`config.mk`:
```
export PLATFORM = ihp-sg13g2
export DESIGN_NAME = alu_arbiter
export DESIGN_NICKNAME = d
export VERILOG_FILES = /design/src/rtl/alu_arbiter.sv
export SDC_FILE = /design/constraint.sdc
export NUM_CORES = 1
export LEC_CHECK = 0
export BUFFER_PORTS_ARGS = -buffer_cell sg13g2_buf_2
export CAP_MARGIN = 10
export CORE_MARGIN = 20
export CORE_UTILIZATION = 48
export CTS_CLUSTER_SIZE = 6
export DETAILED_ROUTE_END_ITERATION = 8
export PLACE_DENSITY = 0.84
export RECOVER_POWER = 50
export SETUP_SLACK_MARGIN = 0.2
export SKIP_CTS_REPAIR_TIMING = 1
export SYNTH_ARGS = -nofsm -noshare
export SYNTH_HDL_FRONTEND = slang
export SYNTH_SLANG_ARGS = --single-unit
```
`constraint.sdc`:
```
create_clock -name clk -period 1.3 [get_ports clk]
set_input_delay 0.26 -clock clk [delete_from_list [all_inputs] [get_ports clk]]
set_output_delay 0.26 -clock clk [all_outputs]
set_load 0.01 [all_outputs]
```
`src/rtl/alu_arbiter.sv`:
```
// Round-robin arbiter sharing one ALU between two requesters, with an
// optional hi-register lock held from MUL/DIV until the owner's MFHI.
module alu_arbiter #(
  parameter int N        = 32,
  parameter int LOCK_MAX = 16
) (
  input  logic         clk,
  input  logic         rst,
  input  logic         req0_valid,
  output logic         req0_ready,
  input  logic [N-1:0] req0_x,
  input  logic [N-1:0] req0_y,
  input  logic [3:0]   req0_mode,
  input  logic         req0_lock,
  input  logic         req1_valid,
  output logic         req1_ready,
  input  logic [N-1:0] req1_x,
  input  logic [N-1:0] req1_y,
  input  logic [3:0]   req1_mode,
  input  logic         req1_lock,
  output logic         resp0_valid,
  output logic         resp1_valid,
  output logic [N-1:0] resp_z,
  output logic [1:0]   lock_owner,
  output logic         lock_expired,
  output logic [N-1:0] alu_x,
  output logic [N-1:0] alu_y,
  output logic [3:0]   alu_mode,
  input  logic [N-1:0] alu_z
);

  localparam int CW = $clog2(LOCK_MAX + 1);

  localparam logic [3:0] MODE_NOP  = 4'b0000;
  localparam logic [3:0] MODE_MUL  = 4'b0011;
  localparam logic [3:0] MODE_DIV  = 4'b0100;
  localparam logic [3:0] MODE_MFHI = 4'b1101;

  typedef enum logic [1:0] {
    UNLOCKED = 2'b00,
    LOCK0    = 2'b01,
    LOCK1    = 2'b10
  } lock_state_t;

  lock_state_t   state, state_next;
  logic [CW-1:0] cnt, cnt_next;
  logic          expired_next;
  logic          rr_ptr;
  logic          grant0, grant1, hs, win;
  logic [N-1:0]  win_x, win_y;
  logic [3:0]    win_mode;
  logic          win_lock;
  logic          issue_valid, issue_id;
  logic          resp_valid, resp_id;

  // Grant is purely combinational; nothing is granted while reset is held.
  always_comb begin
    grant0 = 1'b0;
    grant1 = 1'b0;
    if (!rst) begin
      unique case (state)
        LOCK0: grant0 = req0_valid;
        LOCK1: grant1 = req1_valid;
        default: begin
          grant0 = req0_valid && (!req1_valid || !rr_ptr);
          grant1 = req1_valid && (!req0_valid ||  rr_ptr);
        end
      endcase
    end
  end

  assign hs       = grant0 | grant1;
  assign win      = grant1;
  assign win_x    = win ? req1_x    : req0_x;
  assign win_y    = win ? req1_y    : req0_y;
  assign win_mode = win ? req1_mode : req0_mode;
  assign win_lock = win ? req1_lock : req0_lock;

  // While locked only the owner can handshake, so hs implies an owner handshake.
  // The timeout fires on the edge completing LOCK_MAX idle cycles, so the
  // counter clears instead of ever holding LOCK_MAX.
  always_comb begin
    state_next   = state;
    cnt_next     = cnt;
    expired_next = 1'b0;
    unique case (state)
      UNLOCKED: begin
        if (hs && win_lock && (win_mode == MODE_MUL || win_mode == MODE_DIV)) begin
          state_next = win ? LOCK1 : LOCK0;
          cnt_next   = '0;
        end
      end
      LOCK0, LOCK1: begin
        if (hs) begin
          cnt_next = '0;
          if (win_mode == MODE_MFHI) state_next = UNLOCKED;
        end else if (cnt == CW'(LOCK_MAX - 1)) begin
          state_next   = UNLOCKED;
          cnt_next     = '0;
          expired_next = 1'b1;
        end else begin
          cnt_next = cnt + CW'(1);
        end
      end
      default: begin
        state_next = UNLOCKED;
        cnt_next   = '0;
      end
    endcase
  end

  always_ff @(posedge clk) begin
    if (rst) begin
      state        <= UNLOCKED;
      cnt          <= '0;
      lock_expired <= 1'b0;
      rr_ptr       <= 1'b0;
      alu_x        <= '0;
      alu_y        <= '0;
      alu_mode     <= MODE_NOP;
      issue_valid  <= 1'b0;
      issue_id     <= 1'b0;
      resp_valid   <= 1'b0;
      resp_id      <= 1'b0;
    end else begin
      state        <= state_next;
      cnt          <= cnt_next;
      lock_expired <= expired_next;
      if (hs) begin
        alu_x    <= win_x;
        alu_y    <= win_y;
        alu_mode <= win_mode;
        rr_ptr   <= ~win;
      end else begin
        alu_mode <= MODE_NOP;
      end
      issue_valid <= hs;
      issue_id    <= win;
      resp_valid  <= issue_valid;
      resp_id     <= issue_id;
    end
  end

  always_comb begin
    lock_owner = 2'b00;
    unique case (state)
      LOCK0:   lock_owner = 2'b01;
      LOCK1:   lock_owner = 2'b10;
      default: lock_owner = 2'b00;
    endcase
  end

  assign req0_ready  = grant0;
  assign req1_ready  = grant1;
  assign resp0_valid = resp_valid && !resp_id;
  assign resp1_valid = resp_valid &&  resp_id;
  assign resp_z      = alu_z;

endmodule
```
==> After elaboration in Yosys (flattened, before gate mapping) <==
Cells that the tools add are included.
{ "classes": {"add_sub_neg": 1, "n_eq_ne": 9, "muxes": 20, "bitwise": 4, "reduce_logical": 18} }
{ "ops": {"columns": ["cell", "count"], "rows": [
  ["32-bit two-way mux", 2],
  ["5-bit two-way mux", 3],
  ["2-bit two-way mux", 5],
  ["5-bit one-hot mux with 2 select lines", 1],
  ["2-bit one-hot mux with 2 select lines", 2],
  ["1-bit logical AND", 6],
  ["3-bit inequality test (second input constant)", 2],
  ["5-bit by 1-bit adder with 5-bit output (second input constant)", 1],
  ["5-bit by 4-bit == test with 1-bit output (second input constant)", 1],
  ["4-bit by 2-bit == test with 1-bit output (second input constant)", 1],
  ["4-bit by 3-bit == test with 1-bit output (second input constant)", 1],
  ["4-bit == test (second input constant)", 1],
  ["1-bit logical NOT", 4],
  ["1-bit two-way mux", 4],
  ["4-bit two-way mux", 1],
  ["1-bit one-hot mux with 2 select lines", 2],
  ["2-bit OR reduction", 2],
  ["1-bit logical OR", 3],
  ["1-bit inverter", 3],
  ["3-bit AND reduction", 1],
  ["3-bit OR reduction", 1],
  ["2-bit by 1-bit == test with 1-bit output (second input constant)", 1],
  ["2-bit == test (second input constant)", 1],
  ["2-bit logical NOT", 1],
  ["2 further kinds", 2]
]} }
{ "word_totals": {"ff_bits": 81} }

==> Longest topological paths before layout <==
Gate-level depths: netlist of the first run.
{ "logic_depth": {"ltp_word": 11, "depth_mapped": 10, "depth_no_buf": 7} }

==> Least setup slack after synthesis of the first run <==
No wires, ideal clock.
{ "synth_path": {"path_kind": "register -> register", "startpoint": "register state[0]", "endpoint": "register alu_x[0]", "setup_ns": 0.124, "arrival_time_ns": 1.010, "required_ns": 1.176, "setup_slack_ns": 0.166, "path_stages_with_launch": 10, "path_buffers": 3, "period_less_slack_ns": 1.134, "path_cell_list": "dfrbpq_1 -> buf_8 -> nand2b_2 -> inv_4 -> a21o_1 -> a21oi_2 -> buf_8 -> buf_8 -> mux2_1 -> a21oi_1"} }
{ "synth_between": {"elab_chain_cells": 4, "word_cells_on_any_way": 8, "classes_between": "eq/ne: 2; mux: 5; bitwise: 1"} }
{ "synth_lines": {"columns": ["item", "line_no", "source"], "rows": [
  ["start, declared", "45", "lock_state_t state, state_next;"],
  ["start signal, assigned", "126", "state <= state_next;"],
  ["2-bit == test / 2-bit by 1-bit == test with 1-bit output (equally long branches)", "61", "unique case (state)"],
  ["1-bit one-hot mux with 2 select lines", "61", null],
  ["1-bit two-way mux", "60", "if (!rst) begin"],
  ["32-bit two-way mux / 1-bit bitwise OR (equally long branches)", "74, 72", null],
  ["end signal, assigned", "130", "alu_x <= win_x;"],
  ["end, declared", "26", "output logic [N-1:0] alu_x,"]
]} }
Parallel ways exist; a longest one is shown, timed or not.
A chain may end at the register's enable or synchronous reset.

==> Worst setup path after layout of the first run <==
{ "layout_path": {"startpoint": "register state[0]", "endpoint": "output req1_ready"} }
{ "layout_between": {"elab_chain_cells": 3, "word_cells_on_any_way": 4, "classes_between": "eq/ne: 2; mux: 2"} }
{ "layout_lines": {"columns": ["item", "line_no", "source"], "rows": [
  ["2-bit == test / 2-bit by 1-bit == test with 1-bit output (equally long branches)", "61", null],
  ["1-bit one-hot mux with 2 select lines (*)", "61", null],
  ["1-bit two-way mux (*)", "60", null],
  ["end, declared", "16", "output logic req1_ready,"]
]} }
Every way passes the cells marked *; elsewhere a longest branch is shown, timed or not.

==> results of run 1 <==
## worst min-delay path, stage by stage
cell and delay [ps]:
buf_2 60, nand2_1 40, a21oi_2 50
## registers in the layout, summed over array words and instances, names as in the netlist
signal,count
lock_expired,1
issue_id,1
issue_valid,1
state,2
cnt,5
resp_id,1
resp_valid,1
rr_ptr,1
alu_x,32
alu_y,32
alu_mode,4
## metrics by stage
stage | std cells | cell area (sq um) | hold WS (ps) | worst slack, ps | setup TNS [ps]
6_report | 941 | 13300 | 117 | -103 | -1110
5_1_grt | 941 | 13300 | 96.6 | -175 | -4840
2_1_floorplan | 646 | 9230 | 246 | 176 | 0
3_5_place_dp | 863 | 11200 | 251 | -130 | -921
4_1_cts | 895 | 11600 | 95.8 | -308 | -1460
3_3_place_gp | 862 | 11100 | 248 | 60.6 | 0
## power breakdown
group,internal [mW],total [mW],switching [mW]
registers,3.64,3.71,0.0698
logic,0.732,1.30,0.572
clock network,0.962,1.67,0.712
total,5.33,6.69,1.35
## placed cells by master (no fill, tap or decap)
master / instances
and2_1: 5
xor2_1: 1
buf_1: 84
tiehi: 81
and3_1: 1
or2_2: 1
a21o_1: 4
nor4_1: 1
nand4_1: 7
or4_1: 3
inv_1: 146
buf_4: 3
a21oi_2: 27
a221oi_1: 3
nand2_2: 5
nand3_1: 6
mux2_1: 65
inv_4: 1
nand2_1: 8
a22oi_1: 2
xnor2_1: 1
buf_16: 24
a21o_2: 1
a21oi_1: 46
inv_8: 3
nor2_1: 3
nand3b_1: 2
dfrbpq_1: 79
nand2b_2: 3
nor3_1: 2
o21ai_1: 70
nor2b_1: 8
buf_8: 41
nand2b_1: 7
dfrbpq_2: 2
buf_2: 195
## worst paths after layout
kind | start | to | slack [ps] | cells after the start
setup / recovery | state[0] | req1_ready | -100 | 8
hold / removal | req1_mode[3] | alu_mode[3] | 120 | 3
setup reg to reg | state[0] | alu_y[23] | -100 | 13
hold reg to reg | issue_valid | resp_valid | 260 | 1
## routing by layer
layer,vias up,wire [um],track usage [%]
Metal3,184,10300,14.5
Metal5,-,0,0
Metal4,0,816,0.281
Metal2,2246,13300,22.5
Metal1,2504,-,-
## cells by family (layout without fill, tap and decap cells)
logic type      after synthesis  after routing
other cells                   1             81
xor+xnor                      2              2
simple gates                 62             62
flops                        81             81
mux                          65             65
compound gates              153            153
buf+inv                     202            497
## cell type report
type	count	area share, %
clock buffers	17	2.95
clock inverters	15	0.614
inverters	135	5.86
multi-input cells	282	25.5
flip-flops and latches	81	29.9
tie cells	81	4.42
repair buffers	330	30.7
==> impl_metrics.yaml, run 1 <==
clocking:
  root_buffer: "buf_4"
  cts_buffers: 17
  clkTransAtPathRegs_ps: 40
  cts-htree-levels: 4
  cts_buffer_depth: 2
  cts_tree: "done"
  clkSinkCount: 81
  clk_latency_ps: 330
route:
  drcViolationCount: 0
  wl_per_cell_um: 25.9
  via_count: 4934
  vias_per_cell: 5.24
  drtAntennaViolNets: 0
  drt_iter0_markers: 248
  firstDrtPassIters: 4
  wirelength_mm: 24.4
yosys:
  ys_ff_latch: 81
  synth.area.top_cells: "dfrbpq_1 (46%), mux2_1 (14%), inv_1 (8.3%)"
  synth-simple-area-share_pct: 6.84
  synth_ff_type: "dfrbpq_1"
  synth_top_cell_area_share_pct: 45.9
  yosys_warnings: 1
  synth_top_cells_by_count: "inv_1 (132), dfrbpq_1 (81), a21oi_1 (72)"
  synth_xor_area_share_pct: 0.336
  synth_compound_area_share_pct: 16.6
  seq_area_frac_synth_pct: 45.9
  yosysUniqueCellTypes: 34
  synthesis.area_sq_um: 8650
  synth.largest_area_cell: "dfrbpq_1"
  yosysMostFrequentCell: "inv_1"
  avgSynthCellArea_sq_um: 15.3
  netlist_instances: 566
  synth_comb_area_leader: "buffers and inverters"
  synth_mux_area_share_pct: 13.6
sta:
  clock_skew_ps: 3.82
  min_period_ps: 1400
  min_period_over_period_pct: 108
  tightest_slew_ps: 280
  fmax_ghz: 0.713
  hold_viol: 0
  maxSlewViolCount: 0
  rsz0062_at_grt: "true"
  slew_headroom_pct: 88.8
  setup-violations-final: 33
  fin_ws_ps: -103
  drv_fanout: 1
place:
  dp.final_hpwl_mm: 17.3
  place_congestion: 0.603
  port_buffers: 216
worst_setup_path:
  criticalPathCategory: "reg -> out"
  startpoint_type: "flop"
  arrival_ps: 1140
  cpLargestDelayFamily: "buffers and inverters"
  path_cells: "nand2b_2 > inv_4 > buf_1 > a21o_2 > nand2_2 > buf_8 > inv_8 > buf_8"
  cp_common_cell: "buf_8"
  crit_fanout: 4
  crit_required_ps: 1040
  cp_num_buf_inv: 5
  slowest_delay_ps: 190
  cp_slowest_cell: "dfrbpq_2"
  endpoint_kind: "output pin"
status:
  violations: "max-fanout violations, negative setup slack"
  status: "finished, violations left"
global_routing:
  grt_usage_pct: 9.10
  grt_pass1_wl_mm: 31.2
  grt_max_degree: 17
  grt_pass1_vias: 4537
  overflow: 0
  antenna_found_initial: 0
final_layout:
  register_area_sq_um: 3970
  final_util_pct: 77.2
  syn_to_final_growth_pct: 53.7
  diodes: 0
  fillers: 703
  drive_above_1_share_pct: 32.5
  finalNetCount: 1102
  multi_input_comb_area_sq_um: 3390
pwr:
  p_per_area_nw_per_um2: 503
  p_total_mw: 6.69
  power_leakage_nw: 374
  ir_worst_vdd_v: 0.00683
die:
  num_io_pins: 281
  nWellTaps: 0
  start_util_pct: 50.2
  die_w_um: 174
  die_y_um: 174
  core-area_sq_um: 17200
  die-area_sq_um: 30300
  num_rows: 34
hold_path:
  hold_class: "in -> reg"
job:
  drv_cap: 0
(Power assumes the default switching activity.)
==> inputs of run 2 (changes only) <==
- ABC_AREA: not set -> 1
- CORE_UTILIZATION: 48 -> 45
- PLACE_DENSITY: 0.84 -> 0.83
==> run 2 against run 1 <==
The run still ends with max-fanout violations, negative setup slack unresolved. Clock skew decreased by 1.1 ps. Critical path type unchanged. Register-to-register slack barely moved. Synthesized cell count down 11%. Sequential share of layout area grew 5.3 points.
==> impl_metrics.yaml, run 2 <==
sta:
  rsz0062_at_grt: "true"
  min_period_over_period_pct: 109
  drv_fanout: 1
  min_period_ps: 1420
  maxSlewViolCount: 0
  hold-worst-slack_ps: 97.1
  fin_ws_ps: -117
  setup-violations-final: 20
  slew_headroom_pct: 92.4
  tightest_slew_ps: 191
  hold_viol: 0
  fmax_ghz: 0.706
  tns_ps: -852
  clock_skew_ps: 2.68
worst_setup_path:
  arrival_ps: 1160
  crit_required_ps: 1040
  criticalPathCategory: "reg -> out"
  r2r_slack_ps: -110
  r2r_start: "state[0]"
  crit_fanout: 5
  startpoint_type: "flop"
  endpoint_kind: "output pin"
  reg2regPathDepth: 14
  timing.rr.end: "cnt[3]"
status:
  status: "finished, violations left"
  violations: "max-fanout violations, negative setup slack"
place:
  port_buffers: 216
  dpl_cell_area_sq_um: 10400
  place_congestion: 0.617
  dp.final_hpwl_mm: 17.9
clocking:
  clkTransAtPathRegs_ps: 30
  root_buffer: "buf_4"
  cts_buffer_depth: 2
  cts_buffers: 17
  cts_tree: "done"
  cts-htree-levels: 4
  clkSinkCount: 81
  clk_latency_ps: 330
yosys:
  synth.largest_area_cell: "dfrbpq_1"
  ys_ff_latch: 81
  netlist_instances: 503
  seq_area_frac_synth_pct: 52.7
  avgSynthCellArea_sq_um: 15.0
  yosysUniqueCellTypes: 23
  synth_ff_type: "dfrbpq_1"
  synth_top_cells_by_count: "o21ai_1 (125), nand2_1 (86), dfrbpq_1 (81)"
  yosys_warnings: 1
  yosysMostFrequentCell: "o21ai_1"
  synth.area.top_cells: "dfrbpq_1 (53%), o21ai_1 (15%), a21oi_1 (8.6%)"
  synthesis.area_sq_um: 7520
  synth_top_cell_area_share_pct: 52.7
die:
  num_io_pins: 281
  start_util_pct: 46.7
  die-area_sq_um: 28700
  core-area_sq_um: 16100
  nWellTaps: 0
  num_rows: 33
  die_y_um: 169
  die_w_um: 169
final_layout:
  finalNetCount: 1011
  syn_to_final_growth_pct: 50.2
  biggestRegsByFlops: "alu_x (32), alu_y (32), cnt (5)"
  diodes: 0
  fin_area_sq_um: 11300
  drive_above_1_share_pct: 34.2
  final_common_cell: "buf_2"
  final_util_pct: 70.1
  final_cell_mix: "buf_2 (208), o21ai_1 (125), tiehi (81)"
  fillers: 779
global_routing:
  grtUsagemetal4_pct: 0.915
  use_metal3_pct: 14.8
  antenna_found_initial: 0
  grt_max_degree: 17
  grt.busiest_layer: "Metal2"
  grt_pass1_wl_mm: 31.6
  metal2_usage_pct: 25.8
  grt_pass1_vias: 4653
  overflow: 0
  grt_usage_pct: 10.0
pwr:
  p_switching_mw: 1.38
  ir_worst_vdd_v: 0.0113
  p_per_area_nw_per_um2: 583
  switching_share_pct: 21.0
  p_total_mw: 6.58
  internal_power_mw: 5.20
  comb_power_share_pct: 18.1
  pwr-share-seq_pct: 57.0
  power_leakage_nw: 387
  p_clk_share_pct: 24.9
route:
  via_count: 4632
  drcViolationCount: 0
  wl_per_cell_um: 26.0
  drtAntennaViolNets: 0
  wirelength_mm: 22.1
  vias_per_cell: 5.45
  drt_iter0_markers: 327
  firstDrtPassIters: 4
job:
  drv_cap: 0
hold_path:
  min_from: "req1_x[11]"
  hold_class: "in -> reg"
  worstHoldPathCells: 3
  hold_end: "alu_x[11]"
## run 2: changes by cell type after synthesis, sizes merged, moves of 5 or more
cell   before  now
inv       135   15
nand2      13   89
mux2       65    0
o21ai      70  125
nor2        3   15
nand4       7    0
nand3       6   11
## run 2: logic make-up (layout without fill, tap and decap cells)
group	after synthesis	count (layout)	synth area share [%]
AO/OA/AOI/OAI	202	202	24.6
AND/OR/NAND/NOR	137	137	14.5
buffers and inverters	82	349	7.98
flip-flops	81	81	52.7
other	1	81	0.0965
## run 2: final cells by class
class                   count  area (sq um)  share of cell area, %
multi-input cells         339          3010                   26.7
clock buffers              17           392                   3.47
tie cells                  81           588                   5.20
repair buffers            302          3140                   27.8
flip-flops and latches     81          3970                   35.2
clock inverters            15          81.6                  0.723
inverters                  15           112                  0.996
## run 2: how the worst max path moves through the flow
stage	startpoint	to	slack, ps	cells past startpoint
final	state[0]	req1_ready	-120	9
after global routing	state[0]	state[0]	-230	15
after detailed placement	req0_valid	alu_y[8]	-170	12
after floorplan	req1_valid	state[0]	30	12
after CTS	state[0]	req1_ready	-240	9
after global placement	rst	alu_x[13]	-110	8
## run 2: routing by layer
metal | routed length (um) | share of wire, % | vias to the layer above
Metal1 | - | - | 2339
Metal2 | 11800 | 53 | 2121
Metal3 | 9070 | 41 | 172
Metal4 | 1230 | 5.6 | 0
Metal5 | 0 | 0 | -
## run 2: stage by stage
step / setup WS, ps / cells
after global routing: -226 / 850
after floorplan: 31.6 / 583
after global placement: -112 / 810
final: -117 / 850
after detailed placement: -170 / 810
after CTS: -244 / 842
## run 2: power groups by stage
| stage | Combinational, mW | Sequential (mW) | Clock (mW) |
|---|---|---|---|
| 2_1_floorplan | 0.514 | 3.81 | 0 |
| 3_3_place_gp | 1.01 | 3.78 | 0 |
| 3_5_place_dp | 1.04 | 3.78 | 0 |
| 4_1_cts | 1.05 | 3.75 | 1.67 |
| 5_1_grt | 1.30 | 3.77 | 1.78 |
| 6_report | 1.19 | 3.76 | 1.64 |
## run 2: critical path, cell delays in order, from the launching register on
cell and delay (ps):
dfrbpq_2 200, inv_4 30, nor2_2 30, nor2b_2 70, nand3_1 130, buf_2 140, inv_4 40, buf_8 70
buf_16 60, buf_8 60
==> inputs of run 3 (changes only) <==
- CORE_MARGIN: 20 -> 22
==> run 3 against run 2 <==
The flow still finishes with violations (max-fanout violations, negative setup slack). Non-clock buffer count up 29. Cell area up 4.3%. First-iteration DRC count down 31%. Die area up 4.8%. Sequential power about the same. Global-route usage down 0.65 points. Hold slack worse by 2.3 ps. Clock-buffer cell count unchanged. Final cell count up 3.4%.
==> impl_metrics.yaml, run 3 (same netlist as run 2, synthesis figures left out) <==
final_layout:
  final_common_cell: "buf_2"
  drive_above_1_share_pct: 33.2
  finalNetCount: 1040
  register_area_sq_um: 3970
  fillers: 747
  syn_to_final_growth_pct: 56.6
  final_cell_mix: "buf_2 (203), o21ai_1 (125), buf_1 (91)"
  diodes: 0
  biggestRegsByFlops: "alu_x (32), alu_y (32), cnt (5)"
  multi_input_comb_area_sq_um: 3020
sta:
  tightest_slew_ps: 189
  rsz0062_at_grt: "true"
  fin_ws_ps: -153
  hold_viol: 0
  drv_fanout: 1
  tns_ps: -1450
  min_period_ps: 1450
  setup-violations-final: 41
  fmax_ghz: 0.688
  clock_skew_ps: 4.90
  hold-worst-slack_ps: 94.8
  min_period_over_period_pct: 112
  slew_headroom_pct: 92.5
  maxSlewViolCount: 0
route:
  drcViolationCount: 0
  via_count: 4728
  wl_per_cell_um: 26.1
  firstDrtPassIters: 4
  vias_per_cell: 5.38
  wirelength_mm: 22.9
  drtAntennaViolNets: 0
  drt_iter0_markers: 226
clocking:
  root_buffer: "buf_4"
  clkTransAtPathRegs_ps: 40
  cts_buffers: 17
  cts-htree-levels: 4
  clk_latency_ps: 330
  cts_buffer_depth: 2
  cts_tree: "done"
  clkSinkCount: 81
global_routing:
  grt_pass1_wl_mm: 31.8
  overflow: 0
  antenna_found_initial: 0
  grt_pass1_vias: 4687
  grt_usage_pct: 9.36
  grt_max_degree: 17
pwr:
  p_per_area_nw_per_um2: 573
  power_leakage_nw: 403
  ir_worst_vdd_v: 0.0108
worst_setup_path:
  startpoint_type: "flop"
  crit_fanout: 4
  arrival_ps: 1670
  crit_required_ps: 1510
  criticalPathCategory: "reg -> reg"
  r2r_slack_ps: -150
  endpoint_kind: "flop"
status:
  violations: "max-fanout violations, negative setup slack"
  status: "finished, violations left"
die:
  die-area_sq_um: 30000
  die_w_um: 173
  die_y_um: 173
  start_util_pct: 45.3
  num_io_pins: 281
  core-area_sq_um: 16600
  num_rows: 34
  nWellTaps: 0
place:
  dp.final_hpwl_mm: 18.1
  port_buffers: 216
  place_congestion: 0.610
hold_path:
  hold_class: "in -> reg"
job:
  drv_cap: 0
-- run 3: cell type report --
cell class	instances	area share [%]
Clock inverter	15	0.693
Tie cell	81	4.99
Inverter	15	0.908
Timing Repair Buffer	331	30.7
Multi-Input combinational cell	339	25.7
Sequential cell	81	33.7
Clock buffer	17	3.33
-- run 3: stage by stage --
stage | instance area (sq um) | utilization, % | cells | setup slack [ps] | power [mW]
global route | 11800 | 71.0 | 879 | -230 | 7.00
CTS | 10900 | 65.9 | 855 | -257 | 6.50
finish | 11800 | 71.0 | 879 | -153 | 6.75
floorplan | 8220 | - | 583 | 31.6 | 4.32
global placement | 10500 | 63.1 | 823 | -105 | 4.81
detailed placement | 10500 | 63.1 | 823 | -196 | 4.85
-- run 3: path summary, 6_finish.rpt --
check                           depth (start not counted)   endpoint  startpoint
worst max register to register                         14   state[1]    state[0]
worst max-delay path                                   14   state[1]    state[0]
worst min-delay path                                    3  alu_y[17]  req1_y[17]
worst min register to register                          1    resp_id    issue_id
-- run 3: where the power goes --
part | internal (mW) | switching (mW) | total [mW]
Combinational | 0.679 | 0.655 | 1.33
Clock | 0.962 | 0.699 | 1.66
Sequential | 3.67 | 0.0854 | 3.75
Total | 5.31 | 1.44 | 6.75
-- run 3: metal layers --
metal / up-vias / global-route usage (%) / wire (um)
Metal1: 2400 / - / -
Metal2: 2155 / 24.4 / 12500
Metal3: 173 / 14.1 / 9520
Metal4: 0 / 0.195 / 885
Metal5: - / 0 / 0
-- run 3: worst max-delay path, stage by stage, from the launching register on --
cell and delay, ps:
dfrbpq_2 200, inv_4 30, nand2_2 50, buf_1 80
nand3_1 100, a21oi_2 120, buf_1 110, nor2_2 70
buf_8 90, nor2_2 80, nand3_1 130, buf_1 90
and2_1 80, nand2_1 50, a21oi_1 60
